The PDK used here is ASAP7 with modified .lib files: the timing, capacitance and power values were changed, while the .lef, .gds and wire RC files are unchanged. All results below are for the modified .lib, and differ from what the original PDK gives.

--- src/rtl/ssp_ctrl_pkg.sv ---
// Shared definitions for the SSP host controller: FSM state encoding,
// default requester count and the SSP byte width.
package ssp_ctrl_pkg;

  typedef enum logic [1:0] {
    IDLE  = 2'd0,
    WR    = 2'd1,
    RD    = 2'd2,
    RDCAP = 2'd3
  } state_t;

  localparam int SSP_NREQ_DEFAULT = 4;
  localparam int SSP_BYTE_W       = 8;

endpackage

--- src/rtl/ssp_rr_arb.sv ---
// Combinational round-robin picker: first asserted request at or after
// rr_ptr, wrapping from NREQ-1 back to 0.
module ssp_rr_arb #(
  parameter int NREQ = 4,
  parameter int IDXW = 2
) (
  input  logic [NREQ-1:0] req,
  input  logic [IDXW-1:0] rr_ptr,
  output logic            gnt_valid,
  output logic [IDXW-1:0] gnt_idx
);

  logic [IDXW:0]   cand_sum [NREQ];
  logic [IDXW-1:0] cand_idx [NREQ];
  logic [NREQ-1:0] cand_hit;

  // Candidate gi is the requester gi positions after the pointer.
  for (genvar gi = 0; gi < NREQ; gi++) begin : g_cand
    assign cand_sum[gi] = {1'b0, rr_ptr} + (IDXW+1)'(gi);
    assign cand_idx[gi] = (cand_sum[gi] >= (IDXW+1)'(NREQ))
                        ? IDXW'(cand_sum[gi] - (IDXW+1)'(NREQ))
                        : IDXW'(cand_sum[gi]);
    assign cand_hit[gi] = req[cand_idx[gi]];
  end

  // Scan from the farthest candidate down so the nearest hit wins.
  always_comb begin
    gnt_valid = 1'b0;
    gnt_idx   = '0;
    for (int k = NREQ - 1; k >= 0; k--) begin
      if (cand_hit[k]) begin
        gnt_valid = 1'b1;
        gnt_idx   = cand_idx[k];
      end
    end
  end

endmodule

--- src/rtl/ssp_host_ctrl.sv ---
// Host-side SSP controller: round-robin TX write arbitration plus RX drain
// into a one-entry valid/ready buffer. Optional counters: SSP_HOST_CTRL_STATS_EN.
module ssp_host_ctrl
  import ssp_ctrl_pkg::*;
#(
  parameter int NREQ = SSP_NREQ_DEFAULT,
  parameter int IDXW = $clog2(NREQ)
) (
  input  logic                         PCLK,
  input  logic                         CLEAR_B,
  input  logic [NREQ-1:0]              req,
  input  logic [SSP_BYTE_W*NREQ-1:0]   req_data,
  output logic [NREQ-1:0]              ack,
  output logic [SSP_BYTE_W-1:0]        rx_data,
  output logic                         rx_valid,
  input  logic                         rx_ready,
  output logic                         PSEL,
  output logic                         PWRITE,
  output logic [SSP_BYTE_W-1:0]        PWDATA,
  input  logic [SSP_BYTE_W-1:0]        PRDATA,
  input  logic                         SSPTXINTR,
  input  logic                         SSPRXINTR
`ifdef SSP_HOST_CTRL_STATS_EN
  ,
  output logic [16*NREQ-1:0]           tx_count,
  output logic [15:0]                  rx_count
`endif
);

  state_t                  state_reg, state_next;
  logic [IDXW-1:0]         rr_ptr_reg, rr_ptr_next;
  logic                    psel_reg, psel_next;
  logic                    pwrite_reg, pwrite_next;
  logic [SSP_BYTE_W-1:0]   pwdata_reg, pwdata_next;
  logic [NREQ-1:0]         ack_reg, ack_next;
  logic [SSP_BYTE_W-1:0]   rx_data_reg;
  logic                    rx_valid_reg;

  logic                    gnt_valid;
  logic [IDXW-1:0]         gnt_idx;
  logic [SSP_BYTE_W-1:0]   req_bytes [NREQ];
  logic                    rx_buf_free;

  for (genvar gi = 0; gi < NREQ; gi++) begin : g_bytes
    assign req_bytes[gi] = req_data[SSP_BYTE_W*gi +: SSP_BYTE_W];
  end

  ssp_rr_arb #(
    .NREQ (NREQ),
    .IDXW (IDXW)
  ) u_arb (
    .req       (req),
    .rr_ptr    (rr_ptr_reg),
    .gnt_valid (gnt_valid),
    .gnt_idx   (gnt_idx)
  );

  // The buffer can take a new byte if empty or being consumed this cycle.
  assign rx_buf_free = !rx_valid_reg || rx_ready;

  always_ff @(posedge PCLK or negedge CLEAR_B) begin
    if (!CLEAR_B) begin
      state_reg  <= IDLE;
      rr_ptr_reg <= '0;
      psel_reg   <= 1'b0;
      pwrite_reg <= 1'b0;
      pwdata_reg <= '0;
      ack_reg    <= '0;
    end else begin
      state_reg  <= state_next;
      rr_ptr_reg <= rr_ptr_next;
      psel_reg   <= psel_next;
      pwrite_reg <= pwrite_next;
      pwdata_reg <= pwdata_next;
      ack_reg    <= ack_next;
    end
  end

  // Bus outputs are computed one state ahead so they are registered
  // and coincide with the WR/RD state itself.
  always_comb begin
    state_next  = state_reg;
    rr_ptr_next = rr_ptr_reg;
    psel_next   = 1'b0;
    pwrite_next = 1'b0;
    pwdata_next = pwdata_reg;
    ack_next    = '0;
    case (state_reg)
      IDLE: begin
        if (SSPRXINTR && rx_buf_free) begin
          state_next = RD;
          psel_next  = 1'b1;
        end else if (gnt_valid && !SSPTXINTR) begin
          state_next        = WR;
          psel_next         = 1'b1;
          pwrite_next       = 1'b1;
          pwdata_next       = req_bytes[gnt_idx];
          ack_next[gnt_idx] = 1'b1;
          rr_ptr_next       = (gnt_idx == IDXW'(NREQ - 1)) ? '0 : gnt_idx + 1'b1;
        end
      end
      WR:      state_next = IDLE;
      RD:      state_next = RDCAP;
      RDCAP:   state_next = IDLE;
      default: state_next = IDLE;
    endcase
  end

  // A capture in the same cycle as a handshake reloads and keeps valid high.
  always_ff @(posedge PCLK or negedge CLEAR_B) begin
    if (!CLEAR_B) begin
      rx_data_reg  <= '0;
      rx_valid_reg <= 1'b0;
    end else if (state_reg == RDCAP) begin
      rx_data_reg  <= PRDATA;
      rx_valid_reg <= 1'b1;
    end else if (rx_valid_reg && rx_ready) begin
      rx_valid_reg <= 1'b0;
    end
  end

  assign PSEL     = psel_reg;
  assign PWRITE   = pwrite_reg;
  assign PWDATA   = pwdata_reg;
  assign ack      = ack_reg;
  assign rx_data  = rx_data_reg;
  assign rx_valid = rx_valid_reg;

`ifdef SSP_HOST_CTRL_STATS_EN
  logic [15:0] tx_cnt_reg [NREQ];
  logic [15:0] rx_cnt_reg;

  for (genvar gi = 0; gi < NREQ; gi++) begin : g_tx_cnt
    always_ff @(posedge PCLK or negedge CLEAR_B) begin
      if (!CLEAR_B) begin
        tx_cnt_reg[gi] <= '0;
      end else if (ack_reg[gi]) begin
        tx_cnt_reg[gi] <= tx_cnt_reg[gi] + 16'd1;
      end
    end
    assign tx_count[16*gi +: 16] = tx_cnt_reg[gi];
  end

  always_ff @(posedge PCLK or negedge CLEAR_B) begin
    if (!CLEAR_B) begin
      rx_cnt_reg <= '0;
    end else if (state_reg == RDCAP) begin
      rx_cnt_reg <= rx_cnt_reg + 16'd1;
    end
  end
  assign rx_count = rx_cnt_reg;
`endif

endmodule

--- config.mk ---
export PLATFORM = asap7
export DESIGN_NAME = ssp_host_ctrl
export DESIGN_NICKNAME = d
export VERILOG_FILES = /design/src/rtl/ssp_ctrl_pkg.sv /design/src/rtl/ssp_rr_arb.sv /design/src/rtl/ssp_host_ctrl.sv
export SDC_FILE = /design/constraint.sdc
export NUM_CORES = 1
export LEC_CHECK = 0
export BUFFER_PORTS_ARGS = -buffer_cell BUFx2_ASAP7_75t_R
export CAP_MARGIN = 5
export CORE_ASPECT_RATIO = 0.6
export CORE_MARGIN = 1.2
export CORE_UTILIZATION = 49
export CORNER = TC
export CTS_CLUSTER_SIZE = 8
export DETAILED_ROUTE_END_ITERATION = 10
export PLACE_DENSITY = 0.8
export SYNTH_ARGS = -nofsm -noshare
export SYNTH_HDL_FRONTEND = slang
export SYNTH_SLANG_ARGS = --single-unit
export TC_NLDM_LIB_FILES = /design/modified/asap7sc7p5t_AO_RVT_TT_nldm_211120.lib /design/modified/asap7sc7p5t_INVBUF_RVT_TT_nldm_220122.lib /design/modified/asap7sc7p5t_OA_RVT_TT_nldm_211120.lib /design/modified/asap7sc7p5t_SIMPLE_RVT_TT_nldm_211120.lib /design/modified/asap7sc7p5t_SEQ_RVT_TT_nldm_220123.lib
--- constraint.sdc ---
# times in ps, capacitances in fF
create_clock -name PCLK -period 250 [get_ports PCLK]
set_input_delay 12.5 -clock PCLK [delete_from_list [all_inputs] [get_ports PCLK]]
set_output_delay 12.5 -clock PCLK [all_outputs]
set_load 0.5 [all_outputs]
--- asap7_excerpts/config.mk ---
# Excerpt of asap7/config.mk
# A value set with ?= is a default, which the design's own settings replace.
export DONT_USE_CELLS          = *x1p*_ASAP7* *xp*_ASAP7*
export DONT_USE_CELLS          += SDF* ICG*
export IO_PLACER_H             ?= M4
export IO_PLACER_V             ?= M5
export PLACE_DENSITY ?= 0.60
export MIN_ROUTING_LAYER       ?= M2
export MIN_CLK_ROUTING_LAYER   ?= M4
export MAX_ROUTING_LAYER       ?= M7
--- asap7_excerpts/tech.lef ---
# Excerpt of asap7/lef/asap7_tech_1x_201209.lef
LAYER M1
  TYPE ROUTING ;
  DIRECTION VERTICAL ;
  PITCH 0.036 ;
  WIDTH 0.018 ;
END M1
LAYER M2
  TYPE ROUTING ;
  DIRECTION HORIZONTAL ;
  WIDTH 0.018 ;
  PITCH 0.045 0.036 ;
END M2
LAYER M3
  TYPE ROUTING ;
  DIRECTION VERTICAL ;
  PITCH 0.036 ;
  WIDTH 0.018 ;
END M3
LAYER M4
  TYPE ROUTING ;
  DIRECTION HORIZONTAL ;
  PITCH 0.048 ;
  WIDTH 0.024 ;
END M4
LAYER M5
  TYPE ROUTING ;
  DIRECTION VERTICAL ;
  PITCH 0.048 ;
  WIDTH 0.024 ;
END M5
LAYER M6
  TYPE ROUTING ;
  DIRECTION HORIZONTAL ;
  PITCH 0.064 ;
  WIDTH 0.032 ;
END M6
LAYER M7
  TYPE ROUTING ;
  DIRECTION VERTICAL ;
  PITCH 0.064 ;
  WIDTH 0.032 ;
  TYPE ROUTING ;
  DIRECTION VERTICAL ;
END M7
# Excerpt of asap7/lef/asap7sc7p5t_28_R_1x_220121a.lef
SITE asap7sc7p5t
  CLASS CORE ;
  SIZE 0.054 BY 0.270 ;
END asap7sc7p5t
--- asap7_excerpts/setRC.tcl ---
# Excerpt of asap7/setRC.tcl
# kohm/um and fF/um, for estimates until the routed wires are extracted.
set_layer_rc -layer M2 -resistance 4.62311E-02 -capacitance 1.84542E-01
set_layer_rc -layer M3 -resistance 3.63251E-02 -capacitance 1.53955E-01
set_layer_rc -layer M4 -resistance 2.03083E-02 -capacitance 1.89434E-01
set_layer_rc -layer M5 -resistance 1.93005E-02 -capacitance 1.71593E-01
set_layer_rc -layer M6 -resistance 1.18619E-02 -capacitance 1.76146E-01
set_layer_rc -layer M7 -resistance 1.25311E-02 -capacitance 1.47030E-01
set_wire_rc -signal -resistance 3.23151E-02 -capacitance 1.73323E-01
set_wire_rc -clock -resistance 5.13971E-02 -capacitance 1.44549E-01
--- asap7_excerpts/modified/cells.lib ---
/* modified .lib: these are not the original PDK's values */
/* An excerpt, not the whole library; the values are the modified ones that the flow read. It holds,
   for a selection of cell families, the type with the most instances after synthesis. It also
   covers part of the worst setup path after layout. Delay tables are given for some arcs of that
   path, cut to the rows and columns near its slews and loads. Where several tables fit an arc's
   edges, the slowest sets its delay; tables that set no delay on this path are left out. The other
   tables are samples, cut to their first index points. All files have the units and conditions of
   the first. Everything else is left out. */
/* /design/modified/asap7sc7p5t_AO_RVT_TT_nldm_211120.lib (modified) */
library (asap7sc7p5t_AO_RVT_TT_nldm_211120) {
  delay_model : table_lookup;
  capacitive_load_unit (1,ff);
  leakage_power_unit : "1pW";
  time_unit : "1ps";
  voltage_unit : "1V";
  input_threshold_pct_fall : 50;
  input_threshold_pct_rise : 50;
  nom_voltage : 0.7;
  output_threshold_pct_fall : 50;
  output_threshold_pct_rise : 50;
  slew_lower_threshold_pct_fall : 10;
  slew_lower_threshold_pct_rise : 10;
  slew_upper_threshold_pct_fall : 90;
  slew_upper_threshold_pct_rise : 90;
  lu_table_template (delay_template_7x7_x1) {
    variable_1 : input_net_transition;
    variable_2 : total_output_net_capacitance;
  }
  power_lut_template (power_template_7x7_x1) {
    variable_1 : input_transition_time;
    variable_2 : total_output_net_capacitance;
  }
  cell (AO21x1_ASAP7_75t_R) {
    area : 0.08748;
    leakage_power () {
      value : 59.4532;
    }
    pin (Y) {
      direction : output;
      function : "(A1 * A2) + (B)";
      timing () {
        related_pin : "B";
        timing_sense : positive_unate;
        timing_type : combinational;
        when : "(!A1 * A2)";
        cell_fall (delay_template_7x7_x1) {
          index_1 ("5, 10, 20");
          index_2 ("0.72, 1.44");
          values ( \
            "17.4804, 20.0434", \
            "18.5291, 21.0923", \
            "20.6786, 23.2248" \
          );
        }
      }
      internal_power () {
        related_pin : "B";
        when : "(!A1 * !A2)";
        rise_power (power_template_7x7_x1) {
          index_1 ("5, 10, 20");
          index_2 ("0.72, 1.44");
          values ( \
            "0.0798469, 0.0830495", \
            "0.0765605, 0.0795822", \
            "0.0733404, 0.0758872" \
          );
        }
      }
    }
    pin (A1) {
      direction : input;
      capacitance : 0.422579;
      rise_capacitance : 0.422579;
      fall_capacitance : 0.416084;
    }
    pin (A2) {
      direction : input;
      capacitance : 0.433215;
      rise_capacitance : 0.433215;
      fall_capacitance : 0.432904;
    }
    pin (B) {
      direction : input;
      capacitance : 0.43376;
      rise_capacitance : 0.429028;
      fall_capacitance : 0.43376;
    }
  }
  cell (AO221x1_ASAP7_75t_R) {
    area : 0.1458;
    pin (Y) {
      direction : output;
      function : "(A1 * A2) + (B1 * B2) + (C)";
      timing () {
        related_pin : "C";
        timing_sense : positive_unate;
        timing_type : combinational;
        when : "(A1 * !A2 * B1 * !B2)";
        cell_fall (delay_template_7x7_x1) {
          index_1 ("10, 20, 40");
          index_2 ("5.76, 11.52");
          values ( \
            "42.375, 58.4615", \
            "44.4499, 60.536", \
            "48.378, 64.4885" \
          );
        }
      }
    }
    pin (A1) {
      direction : input;
      capacitance : 0.358652;
      rise_capacitance : 0.35334;
      fall_capacitance : 0.358652;
    }
    pin (A2) {
      direction : input;
      capacitance : 0.332581;
      rise_capacitance : 0.330898;
      fall_capacitance : 0.332581;
    }
    pin (B1) {
      direction : input;
      capacitance : 0.393555;
      rise_capacitance : 0.39341;
      fall_capacitance : 0.393555;
    }
    pin (B2) {
      direction : input;
      capacitance : 0.368565;
      rise_capacitance : 0.368565;
      fall_capacitance : 0.364348;
    }
    pin (C) {
      direction : input;
      capacitance : 0.36606;
      rise_capacitance : 0.361192;
      fall_capacitance : 0.36606;
    }
  }
}
/* /design/modified/asap7sc7p5t_INVBUF_RVT_TT_nldm_220122.lib (modified) */
library (asap7sc7p5t_INVBUF_RVT_TT_nldm_211120) {
  lu_table_template (delay_template_7x7_x1) {
    variable_1 : input_net_transition;
    variable_2 : total_output_net_capacitance;
  }
  cell (BUFx2_ASAP7_75t_R) {
    area : 0.0729;
    leakage_power () {
      value : 117.326;
    }
    pin (Y) {
      direction : output;
      function : "A";
      timing () {
        related_pin : "A";
        timing_sense : positive_unate;
        timing_type : combinational;
        cell_rise (delay_template_7x7_x1) {
          index_1 ("5, 10");
          index_2 ("1.44, 2.88");
          values ( \
            "11.826, 14.1413", \
            "13.0674, 15.3341" \
          );
        }
      }
    }
    pin (A) {
      direction : input;
      capacitance : 0.587707;
      rise_capacitance : 0.587707;
      fall_capacitance : 0.587653;
    }
  }
  cell (INVx1_ASAP7_75t_R) {
    area : 0.04374;
    leakage_power () {
      value : 29.1605;
    }
    pin (Y) {
      direction : output;
      function : "!A";
      timing () {
        related_pin : "A";
        timing_sense : negative_unate;
        timing_type : combinational;
        cell_rise (delay_template_7x7_x1) {
          index_1 ("5, 10, 20");
          index_2 ("0.72, 1.44, 2.88");
          values ( \
            "6.42365, 9.15236, 14.4852", \
            "8.0904, 10.8028, 16.101", \
            "10.7817, 14.1998, 19.6831" \
          );
        }
      }
    }
    pin (A) {
      direction : input;
      capacitance : 0.508341;
      rise_capacitance : 0.508341;
      fall_capacitance : 0.508111;
    }
  }
}
/* /design/modified/asap7sc7p5t_OA_RVT_TT_nldm_211120.lib (modified) */
library (asap7sc7p5t_OA_RVT_TT_nldm_211120) {
  lu_table_template (delay_template_7x7_x1) {
    variable_1 : input_net_transition;
    variable_2 : total_output_net_capacitance;
  }
  power_lut_template (power_template_7x7_x1) {
    variable_1 : input_transition_time;
    variable_2 : total_output_net_capacitance;
  }
  cell (OA211x2_ASAP7_75t_R) {
    area : 0.11664;
    leakage_power () {
      value : 74.4696;
    }
    pin (Y) {
      direction : output;
      function : "(A1 * B * C) + (A2 * B * C)";
      internal_power () {
        related_pin : "C";
        when : "(!A1 * A2 * B)";
        rise_power (power_template_7x7_x1) {
          index_1 ("5, 10, 20");
          index_2 ("1.44, 2.88, 5.76");
          values ( \
            "0.164206, 0.1696, 0.176491", \
            "0.162486, 0.168001, 0.175366", \
            "0.161261, 0.166353, 0.173275" \
          );
        }
      }
    }
    pin (A1) {
      direction : input;
      capacitance : 0.527139;
      rise_capacitance : 0.521773;
      fall_capacitance : 0.527139;
    }
    pin (A2) {
      direction : input;
      capacitance : 0.558261;
      rise_capacitance : 0.557983;
      fall_capacitance : 0.558261;
    }
    pin (B) {
      direction : input;
      capacitance : 0.425317;
      rise_capacitance : 0.425317;
      fall_capacitance : 0.418553;
    }
    pin (C) {
      direction : input;
      capacitance : 0.43681;
      rise_capacitance : 0.43681;
      fall_capacitance : 0.427524;
    }
  }
  cell (OA222x2_ASAP7_75t_R) {
    area : 0.17496;
    pin (Y) {
      direction : output;
      function : "(A1 * B1 * C1) + (A1 * B1 * C2) + (A1 * B2 * C1) + (A1 * B2 * C2) + (A2 * B1 * C1) + (A2 * B1 * C2) + (A2 * B2 * C1) + (A2 * B2 * C2)";
      timing () {
        related_pin : "C1";
        timing_sense : positive_unate;
        timing_type : combinational;
        when : "(A1 * A2 * B1 * B2 * !C2)";
        cell_fall (delay_template_7x7_x1) {
          index_1 ("5, 10, 20");
          index_2 ("1.44, 2.88");
          values ( \
            "31.8163, 35.6237", \
            "33.2896, 37.1094", \
            "36.3915, 40.2108" \
          );
        }
      }
    }
    pin (A1) {
      direction : input;
      capacitance : 0.636197;
      rise_capacitance : 0.636069;
      fall_capacitance : 0.636197;
    }
    pin (A2) {
      direction : input;
      capacitance : 0.589064;
      rise_capacitance : 0.581714;
      fall_capacitance : 0.589064;
    }
    pin (B1) {
      direction : input;
      capacitance : 0.588165;
      rise_capacitance : 0.588165;
      fall_capacitance : 0.581201;
    }
    pin (B2) {
      direction : input;
      capacitance : 0.538825;
      rise_capacitance : 0.537824;
      fall_capacitance : 0.538825;
    }
    pin (C1) {
      direction : input;
      capacitance : 0.592361;
      rise_capacitance : 0.592361;
      fall_capacitance : 0.584526;
    }
    pin (C2) {
      direction : input;
      capacitance : 0.556402;
      rise_capacitance : 0.556402;
      fall_capacitance : 0.555999;
    }
  }
  cell (OAI21x1_ASAP7_75t_R) {
    area : 0.11664;
    pin (Y) {
      direction : output;
      function : "(!A1 * !A2) + (!B)";
      timing () {
        related_pin : "B";
        timing_sense : negative_unate;
        timing_type : combinational;
        when : "(!A1 * A2)";
        cell_fall (delay_template_7x7_x1) {
          index_1 ("20, 40");
          index_2 ("0.72, 1.44");
          values ( \
            "12.5422, 15.1564", \
            "16.1383, 19.6379" \
          );
        }
      }
    }
    pin (A1) {
      direction : input;
      capacitance : 1.20139;
      rise_capacitance : 1.20139;
      fall_capacitance : 1.18481;
    }
    pin (A2) {
      direction : input;
      capacitance : 1.0287;
      rise_capacitance : 1.0287;
      fall_capacitance : 1.02862;
    }
    pin (B) {
      direction : input;
      capacitance : 1.35075;
      rise_capacitance : 1.34843;
      fall_capacitance : 1.35075;
    }
  }
}
/* /design/modified/asap7sc7p5t_SIMPLE_RVT_TT_nldm_211120.lib (modified) */
library (asap7sc7p5t_SIMPLE_RVT_TT_nldm_211120) {
  lu_table_template (delay_template_7x7_x1) {
    variable_1 : input_net_transition;
    variable_2 : total_output_net_capacitance;
  }
  cell (AND3x1_ASAP7_75t_R) {
    area : 0.08748;
    leakage_power () {
      value : 72.5472;
    }
    pin (Y) {
      direction : output;
      function : "(A * B * C)";
      timing () {
        related_pin : "A";
        timing_sense : positive_unate;
        timing_type : combinational;
        cell_rise (delay_template_7x7_x1) {
          index_1 ("5, 10, 20");
          index_2 ("0.72, 1.44, 2.88");
          values ( \
            "18.3987, 21.5759, 27.0095", \
            "19.4872, 22.7041, 28.0753", \
            "21.8947, 25.0191, 30.4433" \
          );
        }
      }
    }
    pin (A) {
      direction : input;
      capacitance : 0.436419;
      rise_capacitance : 0.435935;
      fall_capacitance : 0.436419;
    }
    pin (B) {
      direction : input;
      capacitance : 0.409231;
      rise_capacitance : 0.409231;
      fall_capacitance : 0.400415;
    }
    pin (C) {
      direction : input;
      capacitance : 0.408695;
      rise_capacitance : 0.408695;
      fall_capacitance : 0.399065;
    }
  }
  cell (NAND2x1_ASAP7_75t_R) {
    area : 0.08748;
    leakage_power () {
      value : 78.4625;
    }
    pin (Y) {
      direction : output;
      function : "(!A) + (!B)";
      timing () {
        related_pin : "A";
        timing_sense : negative_unate;
        timing_type : combinational;
        cell_rise (delay_template_7x7_x1) {
          index_1 ("5, 10");
          index_2 ("0.72, 1.44, 2.88");
          values ( \
            "9.23562, 11.8738, 17.0193", \
            "10.7623, 13.4871, 18.6154" \
          );
        }
      }
    }
    pin (A) {
      direction : input;
      capacitance : 1.03969;
      rise_capacitance : 1.03969;
      fall_capacitance : 1.00167;
    }
    pin (B) {
      direction : input;
      capacitance : 1.03985;
      rise_capacitance : 1.03829;
      fall_capacitance : 1.03985;
    }
  }
  cell (NOR2x1_ASAP7_75t_R) {
    area : 0.08748;
    leakage_power () {
      value : 59.9058;
    }
    pin (Y) {
      direction : output;
      function : "(!A * !B)";
      timing () {
        related_pin : "A";
        timing_sense : negative_unate;
        timing_type : combinational;
        cell_rise (delay_template_7x7_x1) {
          index_1 ("5, 10");
          index_2 ("0.72, 1.44");
          values ( \
            "8.07165, 10.5117", \
            "9.37932, 11.8386" \
          );
        }
      }
    }
    pin (A) {
      direction : input;
      capacitance : 0.991346;
      rise_capacitance : 0.954106;
      fall_capacitance : 0.991346;
    }
    pin (B) {
      direction : input;
      capacitance : 1.00701;
      rise_capacitance : 1.00701;
      fall_capacitance : 1.00456;
    }
  }
  cell (OR2x2_ASAP7_75t_R) {
    area : 0.08748;
    leakage_power () {
      value : 75.093;
    }
    pin (Y) {
      direction : output;
      function : "(A) + (B)";
      timing () {
        related_pin : "A";
        timing_sense : positive_unate;
        timing_type : combinational;
        cell_rise (delay_template_7x7_x1) {
          index_1 ("5, 10");
          index_2 ("1.44, 2.88, 5.76");
          values ( \
            "11.0272, 13.0379, 16.6348", \
            "12.0786, 14.0988, 17.6974" \
          );
        }
      }
    }
    pin (A) {
      direction : input;
      capacitance : 0.532053;
      rise_capacitance : 0.520231;
      fall_capacitance : 0.532053;
    }
    pin (B) {
      direction : input;
      capacitance : 0.546802;
      rise_capacitance : 0.546802;
      fall_capacitance : 0.545537;
    }
  }
  cell (TIEHIx1_ASAP7_75t_R) {
    area : 0.04374;
    leakage_power () {
      value : 0.517331;
    }
    pin (H) {
      direction : output;
      function : "1";
    }
  }
  cell (XNOR2x2_ASAP7_75t_R) {
    area : 0.16038;
    leakage_power () {
      value : 165.576;
    }
    pin (Y) {
      direction : output;
      function : "(A * B) + (!A * !B)";
      timing () {
        related_pin : "A";
        timing_sense : positive_unate;
        timing_type : combinational;
        when : "B";
        cell_rise (delay_template_7x7_x1) {
          index_1 ("5, 10");
          index_2 ("1.44, 2.88");
          values ( \
            "23.2379, 27.1596", \
            "24.4631, 28.3843" \
          );
        }
      }
    }
    pin (A) {
      direction : input;
      capacitance : 0.807304;
      rise_capacitance : 0.803766;
      fall_capacitance : 0.807304;
    }
    pin (B) {
      direction : input;
      capacitance : 0.780489;
      rise_capacitance : 0.780489;
      fall_capacitance : 0.693689;
    }
  }
}
/* /design/modified/asap7sc7p5t_SEQ_RVT_TT_nldm_220123.lib (modified) */
library (asap7sc7p5t_SEQ_RVT_TT_nldm_220123) {
  lu_table_template (delay_template_7x7) {
    variable_1 : input_net_transition;
    variable_2 : total_output_net_capacitance;
  }
  power_lut_template (passive_power_template_7x1) {
    variable_1 : input_transition_time;
  }
  cell (DFFASRHQNx1_ASAP7_75t_R) {
    area : 0.37908;
    leakage_power () {
      value : 207.76;
    }
    pin (QN) {
      direction : output;
      function : "IQN";
      timing () {
        related_pin : "CLK";
        timing_sense : non_unate;
        timing_type : rising_edge;
        cell_rise (delay_template_7x7) {
          index_1 ("10, 20, 40, 80");
          index_2 ("2.88, 5.76");
          values ( \
            "39.3709, 47.6947", \
            "41.3554, 49.6762", \
            "44.6441, 52.9673", \
            "49.3066, 57.6297" \
          );
        }
      }
    }
    pin (CLK) {
      direction : input;
      capacitance : 0.333287;
      rise_capacitance : 0.333287;
      fall_capacitance : 0.331989;
      internal_power () {
        when : "(!D * !RESETN * !SETN * !QN)";
        rise_power (passive_power_template_7x1) {
          index_1 ("5, 10");
          values ( \
            "0.178899, 0.176952" \
          );
        }
      }
    }
    pin (D) {
      direction : input;
      capacitance : 0.404409;
      rise_capacitance : 0.404409;
      fall_capacitance : 0.402304;
    }
    pin (RESETN) {
      direction : input;
      capacitance : 0.532649;
      rise_capacitance : 0.532649;
      fall_capacitance : 0.530873;
    }
    pin (SETN) {
      direction : input;
      capacitance : 0.777204;
      rise_capacitance : 0.775613;
      fall_capacitance : 0.777204;
    }
    ff (IQN,IQNN) {
      clear : "!SETN";
      clocked_on : "CLK";
      next_state : "!D";
      preset : "!RESETN";
    }
  }
}
(results with the modified .lib)
== Use of the excerpt's cells after synthesis ==
{| class="wikitable"
|+ Instances and area
! cell !! number !! total area (um^2)
|-
| INVx1 || 32 || 1.400
|-
| DFFASRHQNx1 || 27 || 10.235
|-
| AO21x1 || 27 || 2.362
|-
| BUFx2 || 21 || 1.531
|-
| OA211x2 || 17 || 1.983
|-
| NOR2x1 || 12 || 1.050
|-
| OA222x2 || 8 || 1.400
|-
| AND3x1 || 5 || 0.437
|-
| NAND2x1 || 3 || 0.262
|-
| AO221x1 || 2 || 0.292
|-
| OAI21x1 || 2 || 0.233
|-
| XNOR2x2 || 1 || 0.160
|-
| OR2x2 || 1 || 0.087
|-
| TIEHIx1 || 1 || 0.044
|-
| types not in the excerpt (8) || 13 || 1.575
|-
| all cells || 172 || 23.051
|}

== Cell delays on the worst setup path of the routed design ==
Loads are pin plus wire capacitance. Wire resistance can move a delay away from a plain table lookup.

* Path kind: reg2reg
* Launch clock arrival: 32.3 ps

{| class="wikitable"
|+ Arcs
! cell !! timing arc !! edges !! wire delay to the input (ps) !! slew at the input (ps) !! output load (fF) !! cell delay (ps)
|-
| DFFASRHQNx1 || CLK -> QN || rise -> rise || 0.0 || 24.7 || 3.66 || 44.2
|-
| OAI21x1 || B -> Y || rise -> fall || 0.4 || 27.9 || 0.46 || 12.9
|-
| AO221x1 || C -> Y || fall -> fall || 0.0 || 13.2 || 10.64 || 55.1
|-
| OA211x2 || B -> Y || fall -> fall || 3.2 || 70.7 || 0.63 || 56.7
|-
| AO21x1 || B -> Y || fall -> fall || 0.1 || 13.9 || 0.91 || 20.0
|-
| OA222x2 || C1 -> Y || fall -> fall || 0.1 || 9.3 || 0.54 || 30.7
|}

* Arrival time: 255.9 ps
* Data required time: 279.4 ps
* Setup slack: 23.5 ps

(results with the modified .lib)
==> summary.md <==
| Metric | Value |
|---|---|
| Fraction of layout cells with a size suffix above 1 | 46.0% |
| Vias per inst | 6.33 |
| Largest family of logic cells by synthesized area | compound AO/OA/AOI/OAI gates |
| Fmax | between 4 and 5 GHz |
| Startpoint Class | flop |
| Setup CP Type | reg2reg |
| Vias in the first global route | around 1.8k |
| Simple-gate area share of the yosys netlist | 8.79% |
| Core area | around 45 um2 |
| Flop2flop setup slack | approximately 24 ps |
| Pwr Total | between 0.4 and 0.5 mW |
| Clock Path Buffers | 2 |
| Cells after synthesis | between 150 and 200 |
| Number of placed instances, taps included | 288 |
| Avg Inst Size Synth | approximately 0.13 um2 |
| Slew Limit Fails | 0 |
| R2R Path End | PWDATA[3] |
| Setup_tns | 0 ps |
| DRT iter0 DRCs | 68 |
| H-tree Lvls | 1 |
| Synth top area cells | DFFASRHQNx1 44%, AO21x1 10%, OA211x2 8.6% |
| DRC | 0 |
| Final net count | roughly 320 |
| Layout Cells excl Fill | approximately 300 |
| Die width | around 11 um |
| Worst min path class | in2reg |
| RSZ-0062 raised after global routing | false |
| Routability Congestion | approximately 0.57 |
| Netlist cell types | 22 |
| Leak | about 14 nW |
| CTS sink cnt | 27 |
| Hold Path Stages | 3 |
| Routed wire length | between 500 and 600 um |
| Largest net degree at the start of global routing | 28 |
| Post-CTS resize count | 0 |
| Dpl cell area | between 20 and 30 um2 |
| Sequential fraction of the synthesis area | about 44% |
| Die H | around 7.7 um |
| First-pass iteration count of the detailed router | 2 |
| Synthesis Warnings | 1 |
| GR peak layer | M2 |
| Max-cap check violation count | 0 |
| Final Hold Fails | 0 |
| Core Util, Final | 66.4% |
| WL/cell | 1.71 um |
| Post-CTS setup buffers | 0 |
| Fin area | around 30 um2 |
| Grt M3 use | between 10% and 20% |
| Worst slew margin | around 68% |
| Post-DRT Antenna Nets | 0 |
| Crit share post-route | 90.6% |
| PortBufs | between 70 and 80 |
| Worst Path Max Fanout | 17 |
| Final hold slack | just over 6 ps |
| Num CTS Buffers | 3 |
| Area growth, synth to finish | 30.0% |
| # setup viols final | 0 |
| Final min period | roughly 230 ps |
| Compound-cell area share of the yosys netlist | just over 30% |
| Least-Margin Pin Slew | a little over 100 ps |
| Status | finished clean |
| Final HPWL DP | a little over 400 um |
| Initial Util | between 50 and 60% |
| Share of Yosys cell area claimed by the top area cell type | 44.4% |
| XOR/XNOR Fraction of Synth Area | less than 1% |
| Yosys top cell by area | DFFASRHQNx1 |
| Vias | ~1.9k |
| Min-delay src | PRDATA[3] |
| Rows | 19 |
| Total grt overflow | 0 |
| M2 Resource Use GR | about 18% |
| #FFs+latches synth | 27 |
| Pwr Density | 16400 nW/um2 |
| Ports | just over 70 |
| Post-Syn Area | about 23 um2 |
| First-pass GRT wire length | between 800 and 900 um |
| Max IR drop VDD | 5280 uV |
| Setup slack after layout | 23.5 ps |
| Worst reg2reg startpoint | rr_ptr_reg[1] |
| Reg2Reg Depth | 5 |
| CP Capture Type | flop |
| Worst slack, placed | approximately 30 ps |
| Clock-pin slew on the worst setup and hold paths | ~25 ps |
| Root Buffer | BUFx2 |
| M4 Track Usage GR | under 10% |
| CTS tree | built |
| WP data arrival | about 260 ps |
| Worst Path Required | between 200 and 300 ps |
| DIE AREA | 86.8 um2 |
| N_diodes | 0 |
| Final setup skew | about 2.3 ps |
| GRT Util Overall | under 10% |
| Min-Delay Endpoint | rx_data[3] |
| Adder-cell share of the synthesized area | 0% |
| Skew-Pair Late Insertion Delay | around 32 ps |
-- how the worst max path moves through the flow --
stage	from	endpoint	slack, ps	cells past startpoint
after global placement	rr_ptr_reg[1]	PWDATA[3]	33	5
after CTS	rr_ptr_reg[1]	PWDATA[3]	28	5
after detailed placement	rr_ptr_reg[1]	PWDATA[3]	30	5
after floorplan	rr_ptr_reg[1]	PWDATA[0]	58	7
final	rr_ptr_reg[1]	PWDATA[3]	24	5
after global routing	rr_ptr_reg[1]	PWDATA[3]	18	5
-- where the power goes --
part	internal, mW	switching [mW]	total, mW
logic	0.145	0.143	0.288
registers	0.132	0.0314	0.164
clock network	0.00874	0.0308	0.0395
total	0.286	0.205	0.491
-- timing repair --
item / in CTS / in global routing
endpoints found under the hold margin: 35 / 1
hold buffers: 10 / 1
endpoints found under the setup margin: 0 / 0
-- cell usage in the layout (no fill, tap or decap) --
cell | Yosys | layout
AO21x1 | 27 | 27
NOR2x1 | 12 | 12
AOI21x1 | 3 | 3
DFFASRHQNx1 | 27 | 27
TIEHIx1 | 1 | 27
AND4x1 | 1 | 1
OA211x2 | 17 | 17
BUFx2 | 21 | 85
OR2x2 | 1 | 1
OA222x2 | 8 | 8
OR3x1 | 1 | 1
AO22x1 | 1 | 1
OAI21x1 | 2 | 2
OA21x2 | 4 | 4
INVx2 | 0 | 1
INVx1 | 32 | 32
NAND2x1 | 3 | 3
XNOR2x2 | 1 | 1
AO221x1 | 2 | 2
AND3x1 | 5 | 5
BUFx3 | 1 | 5
-- cell usage after synthesis (all sizes together) --
library cell,n
OR2,1
INV,32
XNOR2,1
OA21,4
AND4,1
OA222,8
NAND2,3
AOI21,3
AO221,2
DFFASRHQN,27
OAI21,2
BUF,24
NOR2,12
AND3,5
AO22,1
TIEHI,1
OR3,1
OA211,17
AO21,27
-- logic make-up after synthesis --
group / after synthesis
AO/OA/AOI/OAI: 64
buffers and inverters: 56
flip-flops: 27
AND/OR/NAND/NOR: 23
XOR/XNOR: 1
other: 1
-- critical path, stage by stage, from the launching register on --
cell	delay, ps
DFFASRHQNx1	44
OAI21x1	13
AO221x1	55
OA211x2	57
AO21x1	20
OA222x2	31
-- metal layers --
layer,up-vias,wire length [um]
M7,-,0
M6,0,0
M5,0,44
M4,50,58
M3,160,219
M2,974,197
M1,735,-
-- area by class of cell --
cell class,count,area (um2)
tap,38,1.11
timing repair buffer,87,6.42
fill,265,15.2
clock buffer,3,0.219
tie,27,1.18
clock inverter,1,0.0583
multi-input combinational,88,9.35
sequential,27,10.2
inverter,32,1.40
(Power assumes the default switching activity.)
